`config.mk`:
```
export PLATFORM = ihp-sg13g2
export DESIGN_NAME = key_debounce_edge
export DESIGN_NICKNAME = d
export VERILOG_FILES = /design/src/rtl/key_pkg.sv /design/src/rtl/sync2.sv /design/src/rtl/key_debounce_edge.sv
export SDC_FILE = /design/constraint.sdc
export NUM_CORES = 1
export LEC_CHECK = 0
export BUFFER_PORTS_ARGS = -buffer_cell sg13g2_buf_2
export CELL_PAD_IN_SITES_DETAIL_PLACEMENT = 1
export CELL_PAD_IN_SITES_GLOBAL_PLACEMENT = 1
export CORE_MARGIN = 20
export CORE_UTILIZATION = 53
export DETAILED_ROUTE_END_ITERATION = 6
export PLACE_DENSITY = 0.92
export SLEW_MARGIN = 20
export SYNTH_ARGS = -nofsm -noshare
export SYNTH_HDL_FRONTEND = slang
export SYNTH_SLANG_ARGS = --single-unit
```
`constraint.sdc`:
```
create_clock -name clk -period 4.2 [get_ports clk]
set_clock_uncertainty 0.05 [all_clocks]
set_input_delay 0.84 -clock clk [delete_from_list [all_inputs] [get_ports clk]]
set_output_delay 0.84 -clock clk [all_outputs]
set_load 0.005 [all_outputs]
```
`src/rtl/key_pkg.sv`:
```
// Shared constants, state type and small helpers for the keypad debouncer.
package key_pkg;

    localparam logic [3:0] KEY_STAR = 4'd10;
    localparam logic [3:0] KEY_NONE = 4'd15;

    typedef enum logic {
        STABLE   = 1'b0,
        SETTLING = 1'b1
    } state_e;

    // Number of set bits in an 11-bit key vector (0..11).
    function automatic logic [3:0] key_count(input logic [10:0] v);
        logic [3:0] n;
        n = 4'd0;
        for (int i = 0; i < 11; i++) begin
            n = n + {3'b000, v[i]};
        end
        return n;
    endfunction

    // Key code of a one-hot {star, digits} vector; KEY_NONE when empty.
    function automatic logic [3:0] key_encode(input logic [10:0] v);
        logic [3:0] code;
        code = KEY_NONE;
        for (int i = 0; i < 10; i++) begin
            if (v[i]) begin
                code = 4'(i);
            end
        end
        if (v[10]) begin
            code = KEY_STAR;
        end
        return code;
    endfunction

endpackage

```
`src/rtl/sync2.sv`:
```
// Two-flop synchronizer for a bus of independent asynchronous levels.
module sync2 #(
    parameter int unsigned Width = 11
) (
    input  logic             clk,
    input  logic             rst,
    input  logic [Width-1:0] d_i,
    output logic [Width-1:0] q_o
);

    logic [Width-1:0] meta_q;
    logic [Width-1:0] sync_q;

    // First flop may go metastable; second flop gives it a full cycle to resolve.
    always_ff @(posedge clk or posedge rst) begin
        if (rst) begin
            meta_q <= '0;
            sync_q <= '0;
        end else begin
            meta_q <= d_i;
            sync_q <= meta_q;
        end
    end

    assign q_o = sync_q;

endmodule

```
`src/rtl/key_debounce_edge.sv`:
```
// Keypad debouncer: one shared settle counter for all 11 keys, followed by
// press-edge detection producing one-cycle pulses and a key code.
module key_debounce_edge
    import key_pkg::*;
#(
    parameter logic [19:0] T_20MS = 20'hF_4240
) (
    input  logic       clk,
    input  logic       rst,
    input  logic [9:0] bt_i,
    input  logic       btstar_i,
    output logic [9:0] bt_o,
    output logic       btstar_o,
    output logic       key_valid,
    output logic [3:0] key_code,
    output logic       multi_err
);

    localparam logic [19:0] T_LAST = T_20MS - 20'd1;

    logic [10:0] s;

    state_e      state_q, state_d;
    logic [10:0] cand_q, cand_d;
    logic [10:0] stab_q, stab_d;
    logic [19:0] cnt_q, cnt_d;
    logic [10:0] rise_q, rise_d;

    logic [9:0]  bt_q, bt_d;
    logic        btstar_q, btstar_d;
    logic        valid_q, valid_d;
    logic [3:0]  code_q, code_d;
    logic        multi_q, multi_d;

    sync2 #(
        .Width(11)
    ) u_sync2 (
        .clk(clk),
        .rst(rst),
        .d_i({btstar_i, bt_i}),
        .q_o(s)
    );

    // Debounce FSM: any change restarts settling; the update cycle latches
    // the candidate into the stable register and captures the rising keys.
    always_comb begin
        state_d = state_q;
        cand_d  = cand_q;
        stab_d  = stab_q;
        cnt_d   = cnt_q;
        rise_d  = '0;
        if (s != cand_q) begin
            cand_d  = s;
            cnt_d   = '0;
            state_d = SETTLING;
        end else if (state_q == SETTLING) begin
            if (cnt_q == T_LAST) begin
                stab_d  = cand_q;
                cnt_d   = '0;
                state_d = STABLE;
                rise_d  = cand_q & ~stab_q;
            end else begin
                cnt_d = cnt_q + 20'd1;
            end
        end
    end

    // Pulse decode from the captured rise vector; idle code is KEY_NONE.
    always_comb begin
        bt_d     = '0;
        btstar_d = 1'b0;
        valid_d  = 1'b0;
        code_d   = KEY_NONE;
        multi_d  = 1'b0;
        if (key_count(rise_q) == 4'd1) begin
            bt_d     = rise_q[9:0];
            btstar_d = rise_q[10];
            valid_d  = 1'b1;
            code_d   = key_encode(rise_q);
        end else if (key_count(rise_q) > 4'd1) begin
            multi_d = 1'b1;
        end
    end

    // State and output registers, all cleared asynchronously.
    always_ff @(posedge clk or posedge rst) begin
        if (rst) begin
            state_q  <= STABLE;
            cand_q   <= '0;
            stab_q   <= '0;
            cnt_q    <= '0;
            rise_q   <= '0;
            bt_q     <= '0;
            btstar_q <= 1'b0;
            valid_q  <= 1'b0;
            code_q   <= KEY_NONE;
            multi_q  <= 1'b0;
        end else begin
            state_q  <= state_d;
            cand_q   <= cand_d;
            stab_q   <= stab_d;
            cnt_q    <= cnt_d;
            rise_q   <= rise_d;
            bt_q     <= bt_d;
            btstar_q <= btstar_d;
            valid_q  <= valid_d;
            code_q   <= code_d;
            multi_q  <= multi_d;
        end
    end

    assign bt_o      = bt_q;
    assign btstar_o  = btstar_q;
    assign key_valid = valid_q;
    assign key_code  = code_q;
    assign multi_err = multi_q;

endmodule

```
==> impl_metrics.csv, run 1 <==
group,metric,value,unit
worst_hold_path,hp-start,"u_sync2.meta_q[4]$_DFF_PP0_",
clock_network,worstSkewPairLatency,340,ps
floorplan,ios,30,
setup_path,path_common_cell,"buf_1",
clock_network,clock_sinks,93,
setup_path,end_kind,"register",
drt,ant_nets,0,
sta,fanout_violations,1,
power,vdd_drop_max,2.399,mV
clock_network,clkTransAtPathRegs,40,ps
power,power.density,223.4,nW/um^2
floorplan,initial_utilization,56.13,%
final_layout,num-nets-final,410,
sta,final.setup.tns,0,ps
sta,slew_viol_final,0,
drt,drc,0,
floorplan,dieHeight,155.9,um
yosys,synth_area,7118,um^2
yosys,yosysSeqAreaShare,64.01,%
placed_design,io_buffers,29,
yosys,syn_area_per_cell,20.69,um^2
drt,wl,10570,um
placed_design,dpl.hpwl,7337,um
final_layout,final_util,60.98,%
final_layout,mostFrequentLayoutCells,"dfrbpq_1 (93), inv_1 (36), buf_2 (29)",
setup_path,max_stage_delay,370,ps
global_route,gr-usage-all-layers,6.293,%
yosys,netlist_instances,344,
drt,drtIter0Drc,167,
drt,post_drt_wl_per_cell,26.57,um
setup_path,path_class,"register to register",
floorplan,fp-row-count,29,
final_layout,fillCellCount,752,
setup_path,r2r_end,"stab_q[2]$_DFFE_PP0P_",
setup_path,setup.worst_path.start,"cand_q[0]$_DFFE_PP0P_",
final_layout,ff_latch_area,4556,um^2
drt,vias_per_cell,6.151,
sta,rsz0062_at_grt,"no",
setup_path,crit_buf_inv,3,
final_layout,stdcell_area,7733,um^2
status,status,"complete, but fails checks",
power,power,1.728,mW
clock_network,cts_setup_buffers,0,
global_route,grt_antenna_before_repair,0,
placed_design,place_congestion,0.4822,
global_route,overflow,0,
setup_path,r2r-start,"cand_q[0]$_DFFE_PP0P_",
final_layout,multiInputGateArea,2130,um^2
floorplan,die-area,24300,um^2
drt,drtPass1Iterations,4,
final_layout,area_growth_syn_to_layout,8.641,%
sta,tightestPinTransition,406.5,ps
clock_network,clockBufferDepth,2,
final_layout,layout_commonest_cell,"dfrbpq_1",
placed_design,dpl_worst_slack,2103,ps
sta,setup_viol,0,
global_route,grt_pass1_wl,16960,um
power,leakage,313.9,nW
floorplan,nWellTaps,0,
yosys,yosysUniqueCellTypes,30,
sta,period_share,50.35,%
drt,via_count,2448,
clock_network,cts_buffers,17,
setup_path,cp-start-kind,"register",
yosys,ys_warn_count,1,
setup_path,crit_chain,"xor2_1, nor4_1, nand3_1, or4_1, buf_1, buf_1, buf_1, nand2_1, o21ai_1",
sta,layout_setup_ws,2085,ps
placed_design,dpl-instance-area,7325,um^2
worst_hold_path,hold_depth,0,
global_route,grt_max_degree,17,
setup_path,worstPathArrival,2270,ps
setup_path,worstSetupPathDepth,9,
sta,period_needed,2115,ps
clock_network,tritoncts,"built",
sta,hold_violations,0,
setup_path,worstPathMaxFanout,8,
global_route,grt_pass1_vias,2604,
setup_path,reg2reg_slack,2090,ps
status,violations,"max-fanout violations",
worst_hold_path,min_to,"u_sync2.q_o[4]$_DFF_PP0_",
worst_hold_path,min_path_type,"register to register",
yosys,ys_seq_elements,93,
clock_network,postCtsHoldBufs,0,
floorplan,die_w,155.9,um
sta,relSlewSlack,83.79,%
clock_network,root_buffer,"buf_4",
clock_network,post_cts_resize_count,0,
final_layout,drive_gt1_share,17.09,%
setup_path,r2r_cells,9,
setup_path,crit_family,"simple AND/OR/NAND/NOR gates",
clock_network,htree_levels,4,
setup_path,critPathRequiredTime,4350,ps
setup_path,slowest_stage,"nand3_1",
floorplan,core_area,12680,um^2
sta,fmax,0.4729,GHz
final_layout,diodes,0,
yosys,syn-num-nets,357,
job,max_cap_violations,0,
per-stage QoR:
step / std cells / hold slack, ps
floorplan: 344 / 133.6
detailed placement: 378 / 134.8
global placement: 378 / 133.7
CTS: 398 / 140.8
global route: 398 / 147.5
finish: 398 / 140.7
how the worst max path moves through the flow:
stage / slack (ps) / end
floorplan: 1500 / bt_o[0]$_DFF_PP0_
global placement: 2170 / cnt_q[7]$_DFFE_PP0P_
detailed placement: 2100 / cnt_q[7]$_DFFE_PP0P_
CTS: 2080 / stab_q[2]$_DFFE_PP0P_
global route: 1860 / stab_q[2]$_DFFE_PP0P_
finish: 2090 / stab_q[2]$_DFFE_PP0P_
logic make-up after synthesis:
| group | count (synthesis) | synth area share [%] |
|---|---|---|
| buffers and inverters | 55 | 6.067 |
| muxes | 1 | 0.2549 |
| and+or+nand+nor | 124 | 17.77 |
| xor gates and xnor gates | 33 | 6.730 |
| AOI/OAI and AO/OA | 38 | 5.173 |
| DFF | 93 | 64.01 |
routing by layer:
| layer | routed length, um | GRT usage, % |
|---|---|---|
| Metal2 | 6124 | 17.72 |
| Metal3 | 4133 | 8.413 |
| Metal4 | 316 | 0.2091 |
| Metal5 | 0 | 0 |
layout make-up:
class | count | share of cell area, %
sequential | 93 | 58.92
multi-input combinational | 196 | 27.55
timing repair buffer | 56 | 5.936
clock buffer | 17 | 5.068
inverter | 33 | 2.323
clock inverter | 3 | 0.2112
registers in the layout (all words and copies together), names as in the netlist:
signal / count
stab_q: 11
cand_q: 11
bt_o: 10
u_sync2.q_o: 11
multi_err: 1
btstar_o: 1
key_valid: 1
u_sync2.meta_q: 11
state_q: 1
rise_q: 11
key_code: 4
cnt_q: 20
worst register-to-register path: stages (launching register included):
cell and delay, ps:
dfrbpq_1 190, xor2_1 110, nor4_1 220, nand3_1 370, or4_1 350, buf_1 150
buf_1 160, buf_1 190, nand2_1 110, o21ai_1 90
cell usage after synthesis, drive strengths merged:
cell / instances / area [um^2]
dfrbpq: 93 / 4556
inv: 33 / 179.6
nor3: 32 / 442.7
nor2: 27 / 196.0
buf: 22 / 252.2
nand2: 22 / 159.7
o21ai: 21 / 190.5
xor2: 18 / 261.3
xnor2: 15 / 217.7
a21oi: 9 / 81.65
nand4: 8 / 87.09
nand3: 7 / 63.50
nor4: 6 / 76.20
a22oi: 4 / 43.39
and2: 4 / 36.29
a21o: 3 / 38.10
and4: 3 / 43.55
nand2b: 3 / 27.22
nand3b: 3 / 38.10
nor2b: 3 / 27.22
or2: 3 / 27.22
and3: 2 / 25.40
a221oi: 1 / 14.52
mux2: 1 / 18.14
or4: 1 / 14.52
where the power goes:
group          internal, mW  switching (mW)
combinational       0.00883          0.0167
sequential             1.20         0.00511
clock                 0.289           0.208
total                  1.50           0.230
No activity file was read; power rests on OpenSTA's default activity.
==> run 2, diff against run 1 <==
CORE_UTILIZATION = 44   (was 53)
PLACE_DENSITY = 0.82   (was 0.92)
clock period = 1.9 ns   (was 4.2 ns; I/O delays follow)
==> run 2 against run 1 <==
The run still ends with max-fanout violations unresolved. First-iteration DRC count down 28%. Worst setup slack got worse by 1800 ps. Total power rose by 120%. Hold slack worse by 61 ps. Utilization is 10 points lower. Clock power is 120% higher. Global-route usage is 1.4 points lower. Via count decreased by 2.6%. Non-clock buffer count rose by 4. Design area grew 0.40%. Clock-buffer cell count unchanged. Sequential power up 120%. Largest power group unchanged.
==> impl_metrics.csv, run 2 (synthesis gave the netlist of run 1 again) <==
group,metric,value,unit
floorplan,ios,30,
sta,rsz0062_at_grt,"no",
global_route,gr-usage-all-layers,4.901,%
drt,ant_nets,0,
final_layout,largest_reg_flops,20,
worst_hold_path,hold_depth,1,
setup_path,worstPathArrival,1740,ps
clock_network,cts_buffers,17,
status,violations,"max-fanout violations",
power,seqPwrFrac,69.9,%
clock_network,post_cts_resize_count,0,
floorplan,fp-row-count,32,
sta,relSlewSlack,86.64,%
clock_network,root_buffer,"buf_4",
floorplan,die-area,27950,um^2
power,net-switching-power,0.4970,mW
power,switching_share,13.05,%
final_layout,area_growth_syn_to_layout,9.075,%
clock_network,worstSkewPairLatency,340,ps
setup_path,end_kind,"register",
job,max_cap_violations,0,
sta,hold_violations,0,
drt,drc,0,
global_route,grt_max_degree,17,
floorplan,die_w,167.2,um
clock_network,cts_setup_buffers,0,
final_layout,layout_commonest_cell,"dfrbpq_1",
drt,drtPass1Iterations,4,
power,leakage,475.4,nW
placed_design,place_congestion,0.4913,
power,p_comb_share,1.5,%
status,status,"complete, but fails checks",
placed_design,dpl.hpwl,7167,um
setup_path,r2r_end,"key_code[1]$_DFF_PP1_",
power,power,3.809,mW
power,pwr-share-clk,28.6,%
final_layout,largest_register,"cnt_q",
final_layout,num-nets-final,414,
floorplan,core_area,15330,um^2
worst_hold_path,hp-start,"bt_i[8]",
clock_network,tritoncts,"built",
drt,post_drt_wl_per_cell,23.72,um
sta,fmax,0.6275,GHz
worst_hold_path,min_to,"u_sync2.meta_q[8]$_DFF_PP0_",
clock_network,clockBufferDepth,2,
sta,worst_hold_slack,79.85,ps
setup_path,r2r_cells,7,
power,vdd_drop_max,4.681,mV
drt,via_count,2384,
worst_hold_path,min_path_type,"primary input to register",
power,power.internal,3.311,mW
sta,tightestPinTransition,335.0,ps
setup_path,r2r-start,"rise_q[1]$_DFF_PP0_",
global_route,grt_pass1_vias,2604,
final_layout,drive_gt1_share,17.16,%
global_route,overflow,0,
floorplan,dieHeight,167.2,um
clock_network,htree_levels,4,
floorplan,initial_utilization,46.44,%
sta,period_needed,1594,ps
drt,drtIter0Drc,120,
clock_network,clkTransAtPathRegs,30,ps
floorplan,nWellTaps,0,
setup_path,path_class,"register to register",
placed_design,io_buffers,29,
clock_network,clock_sinks,93,
sta,setup_viol,0,
clock_network,postCtsHoldBufs,0,
setup_path,worstPathMaxFanout,7,
setup_path,critPathRequiredTime,2040,ps
setup_path,cp-start-kind,"register",
sta,period_share,83.88,%
drt,vias_per_cell,5.930,
sta,slew_viol_final,0,
drt,wl,9534,um
final_layout,mostFrequentLayoutCells,"dfrbpq_1 (93), inv_1 (35), buf_1 (31)",
global_route,grt_pass1_wl,15930,um
global_route,grt_antenna_before_repair,0,
final_layout,diodes,0,
sta,fanout_violations,1,
setup_path,reg2reg_slack,310,ps
power,power.density,490.5,nW/um^2
sta,final.setup.tns,0,ps
run 2: worst max path at each step:
stage,slack (ps),startpoint,endpoint,cells after the start
final,310,rise_q[1]$_DFF_PP0_,key_code[1]$_DFF_PP1_,7
after global placement,420,cnt_q[5]$_DFFE_PP0P_,rise_q[5]$_DFF_PP0_,6
after floorplan,450,rst,bt_o[0]$_DFF_PP0_,1
after global routing,170,rise_q[1]$_DFF_PP0_,bt_o[0]$_DFF_PP0_,7
after CTS,320,rise_q[1]$_DFF_PP0_,bt_o[0]$_DFF_PP0_,7
after detailed placement,340,rise_q[0]$_DFF_PP0_,btstar_o$_DFF_PP0_,7
run 2: metal layers:
metal,up-vias,global-route usage (%),routed length (um)
Metal1,1326,-,-
Metal2,1046,12.40,5361
Metal3,12,7.739,4116
Metal4,0,0,56
Metal5,-,0,0
run 2: critical path, cell delays in order, from the launching register on:
cell	delay, ps
dfrbpq_1	240
xnor2_1	130
xnor2_1	140
xnor2_1	190
xnor2_1	190
mux2_1	230
buf_1	140
nor4_1	140
run 2: final cells by class:
type                            instances  area [um^2]
Clock buffer                           17        391.9
Clock inverter                          3        16.33
Fill cell                             965         7564
Inverter                               33        181.4
Multi-Input combinational cell        196         2130
Sequential cell                        93         4556
Timing Repair Buffer                   60        488.1
run 2: through the flow:
step                      std cells  utilization [%]  area (um^2)  setup WS (ps)
final                           402            50.65         7764          306.4
after detailed placement        382            47.99         7356          337.2
after CTS                       402            50.65         7764          317.3
after global placement          382            47.99         7356          419.8
after floorplan                 344                -         7120          450.1
after global routing            402            50.65         7764          172.0
run 2: power by group through the flow:
| stage | Clock, mW | Sequential, mW | Combinational, mW |
|---|---|---|---|
| final | 1.09 | 2.66 | 0.0564 |
| after global routing | 1.20 | 2.66 | 0.0637 |
| after CTS | 1.13 | 2.66 | 0.0581 |
| after detailed placement | 0 | 2.69 | 0.0582 |
| after global placement | 0 | 2.69 | 0.0545 |
| after floorplan | 0 | 2.69 | 0.0381 |
==> run 3, diff against run 2 <==
CORE_UTILIZATION = 49   (was 44)
PLACE_DENSITY = 0.86   (was 0.82)
clock period = 1.62 ns   (was 1.9 ns; I/O delays follow)
==> run 3 against run 2 <==
The flow still finishes with violations (max-fanout violations). Largest power group unchanged. Clock power grew 17%. Maximum frequency grew 4.3%. Utilization grew 6.0 points.
==> impl_metrics.csv, run 3 (synthesis gave the netlist of run 1 again) <==
group,metric,value,unit
status,status,"complete, but fails checks",
status,violations,"max-fanout violations",
final_layout,mostFrequentLayoutCells,"dfrbpq_1 (93), inv_1 (35), buf_1 (33)",
floorplan,dieHeight,160.5,um
clock_network,clock_sinks,93,
sta,period_needed,1528,ps
placed_design,dp.cells,384,
sta,layout_setup_ws,92.44,ps
sta,slew_viol_final,0,
placed_design,place_congestion,0.4928,
power,vdd_drop_max,7.473,mV
final_layout,layout.cells.non_filler,417,
global_route,gr-usage-all-layers,5.394,%
floorplan,core_area,14060,um^2
floorplan,fp-row-count,31,
clock_network,clkTransAtPathRegs,30,ps
global_route,grt_pass1_wl,15960,um
drt,wl_metal3,3979,um
clock_network,worstSkewPairLatency,340,ps
clock_network,cts_buffers,17,
global_route,overflow,0,
drt,wl,9690,um
drt,wl_metal4,179,um
drt,ant_nets,0,
sta,tightestPinTransition,294.7,ps
setup_path,worstPathMaxFanout,8,
floorplan,ios,30,
global_route,grt_pass1_vias,2663,
job,max_cap_violations,0,
drt,vias_per_cell,5.904,
sta,relSlewSlack,88.25,%
worst_hold_path,min_path_type,"primary input to register",
final_layout,fillCellCount,865,
drt,drc,0,
clock_network,tritoncts,"built",
sta,fanout_violations,1,
global_route,grt_max_degree,17,
power,power.density,561.8,nW/um^2
setup_path,end_kind,"register",
setup_path,worstPathArrival,1700,ps
power,power,4.478,mW
final_layout,area_growth_syn_to_layout,11.98,%
drt,drtPass1Iterations,4,
placed_design,dpl_worst_slack,76.66,ps
final_layout,num-nets-final,429,
final_layout,drive_gt1_share,17.51,%
drt,drtIter0Drc,132,
sta,hold_violations,0,
clock_network,htree_levels,4,
sta,fmax,0.6546,GHz
floorplan,die-area,25770,um^2
final_layout,largest_reg_flops,20,
floorplan,nWellTaps,0,
final_layout,diodes,0,
clock_network,clockBufferDepth,2,
sta,setup_viol,0,
clock_network,root_buffer,"buf_4",
global_route,grt_antenna_before_repair,0,
placed_design,io_buffers,29,
drt,via_count,2462,
floorplan,die_w,160.5,um
placed_design,dpl.hpwl,7212,um
setup_path,cp-start-kind,"register",
drt,post_drt_wl_per_cell,23.24,um
drt,wl_metal2,5531,um
setup_path,critPathRequiredTime,1790,ps
final_layout,layout_commonest_cell,"dfrbpq_1",
sta,period_share,94.29,%
floorplan,initial_utilization,50.62,%
setup_path,path_class,"register to register",
sta,final.setup.tns,0,ps
final_layout,largest_register,"cnt_q",
power,leakage,386.5,nW
[run 3: stage by stage]
stage | hold slack, ps | utilization, % | instance area, um^2
finish | 32.01 | 56.68 | 7971
global route | 4.614 | 56.68 | 7971
CTS | 2.553 | 55.35 | 7784
detailed placement | 134.8 | 52.45 | 7376
global placement | 133.6 | 52.45 | 7376
floorplan | 133.6 | - | 7120
[run 3: area by class of cell]
type,count,area [um^2],share of cell area [%]
Sequential cell,93,4556,57.16
Multi-Input combinational cell,196,2132,26.75
Timing Repair Buffer,75,693.1,8.696
Clock buffer,17,391.9,4.917
Inverter,33,181.4,2.276
Clock inverter,3,16.33,0.2049
[run 3: worst max-delay path: stages, from the launching register on]
cell	delay, ps
dfrbpq_1	250
xnor2_1	130
xnor2_1	170
buf_1	130
nand2b_1	80
a21oi_1	70
o21ai_1	190
buf_1	240
a21o_1	120
[run 3: repair_timing]
| action | CTS | global route |
|---|---|---|
| endpoints found under the hold margin | 0 | 10 |
| setup endpoints to repair | 0 | 6 |
| resized for setup | 0 | 1 |
| setup buffers | 0 | 3 |
| hold buffers | 0 | 10 |
[run 3: path summary, 6_finish.rpt]
path	slack, ps	start	to	depth (start not counted)
max	90	rise_q[7]$_DFF_PP0_	multi_err$_DFF_PP0_	8
min	30	bt_i[3]	u_sync2.meta_q[3]$_DFF_PP0_	1
max reg2reg	90	rise_q[7]$_DFF_PP0_	multi_err$_DFF_PP0_	8
min reg2reg	140	u_sync2.meta_q[2]$_DFF_PP0_	u_sync2.q_o[2]$_DFF_PP0_	0
max in group asynchronous	810	rst	stab_q[2]$_DFFE_PP0P_	4
min in group asynchronous	200	rst	u_sync2.q_o[6]$_DFF_PP0_	2
[run 3: report_power, final]
part	switching (mW)	internal (mW)	total [mW]
Sequential	0.0113	3.11	3.12
Combinational	0.0445	0.0372	0.0817
Clock	0.525	0.750	1.27
[run 3: routing by layer]
metal,global-route usage [%],vias up,part of all wire (%)
Metal4,0,0,1.8
Metal1,-,1353,-
Metal2,13.96,1084,57
Metal5,0,-,0
Metal3,8.286,25,41
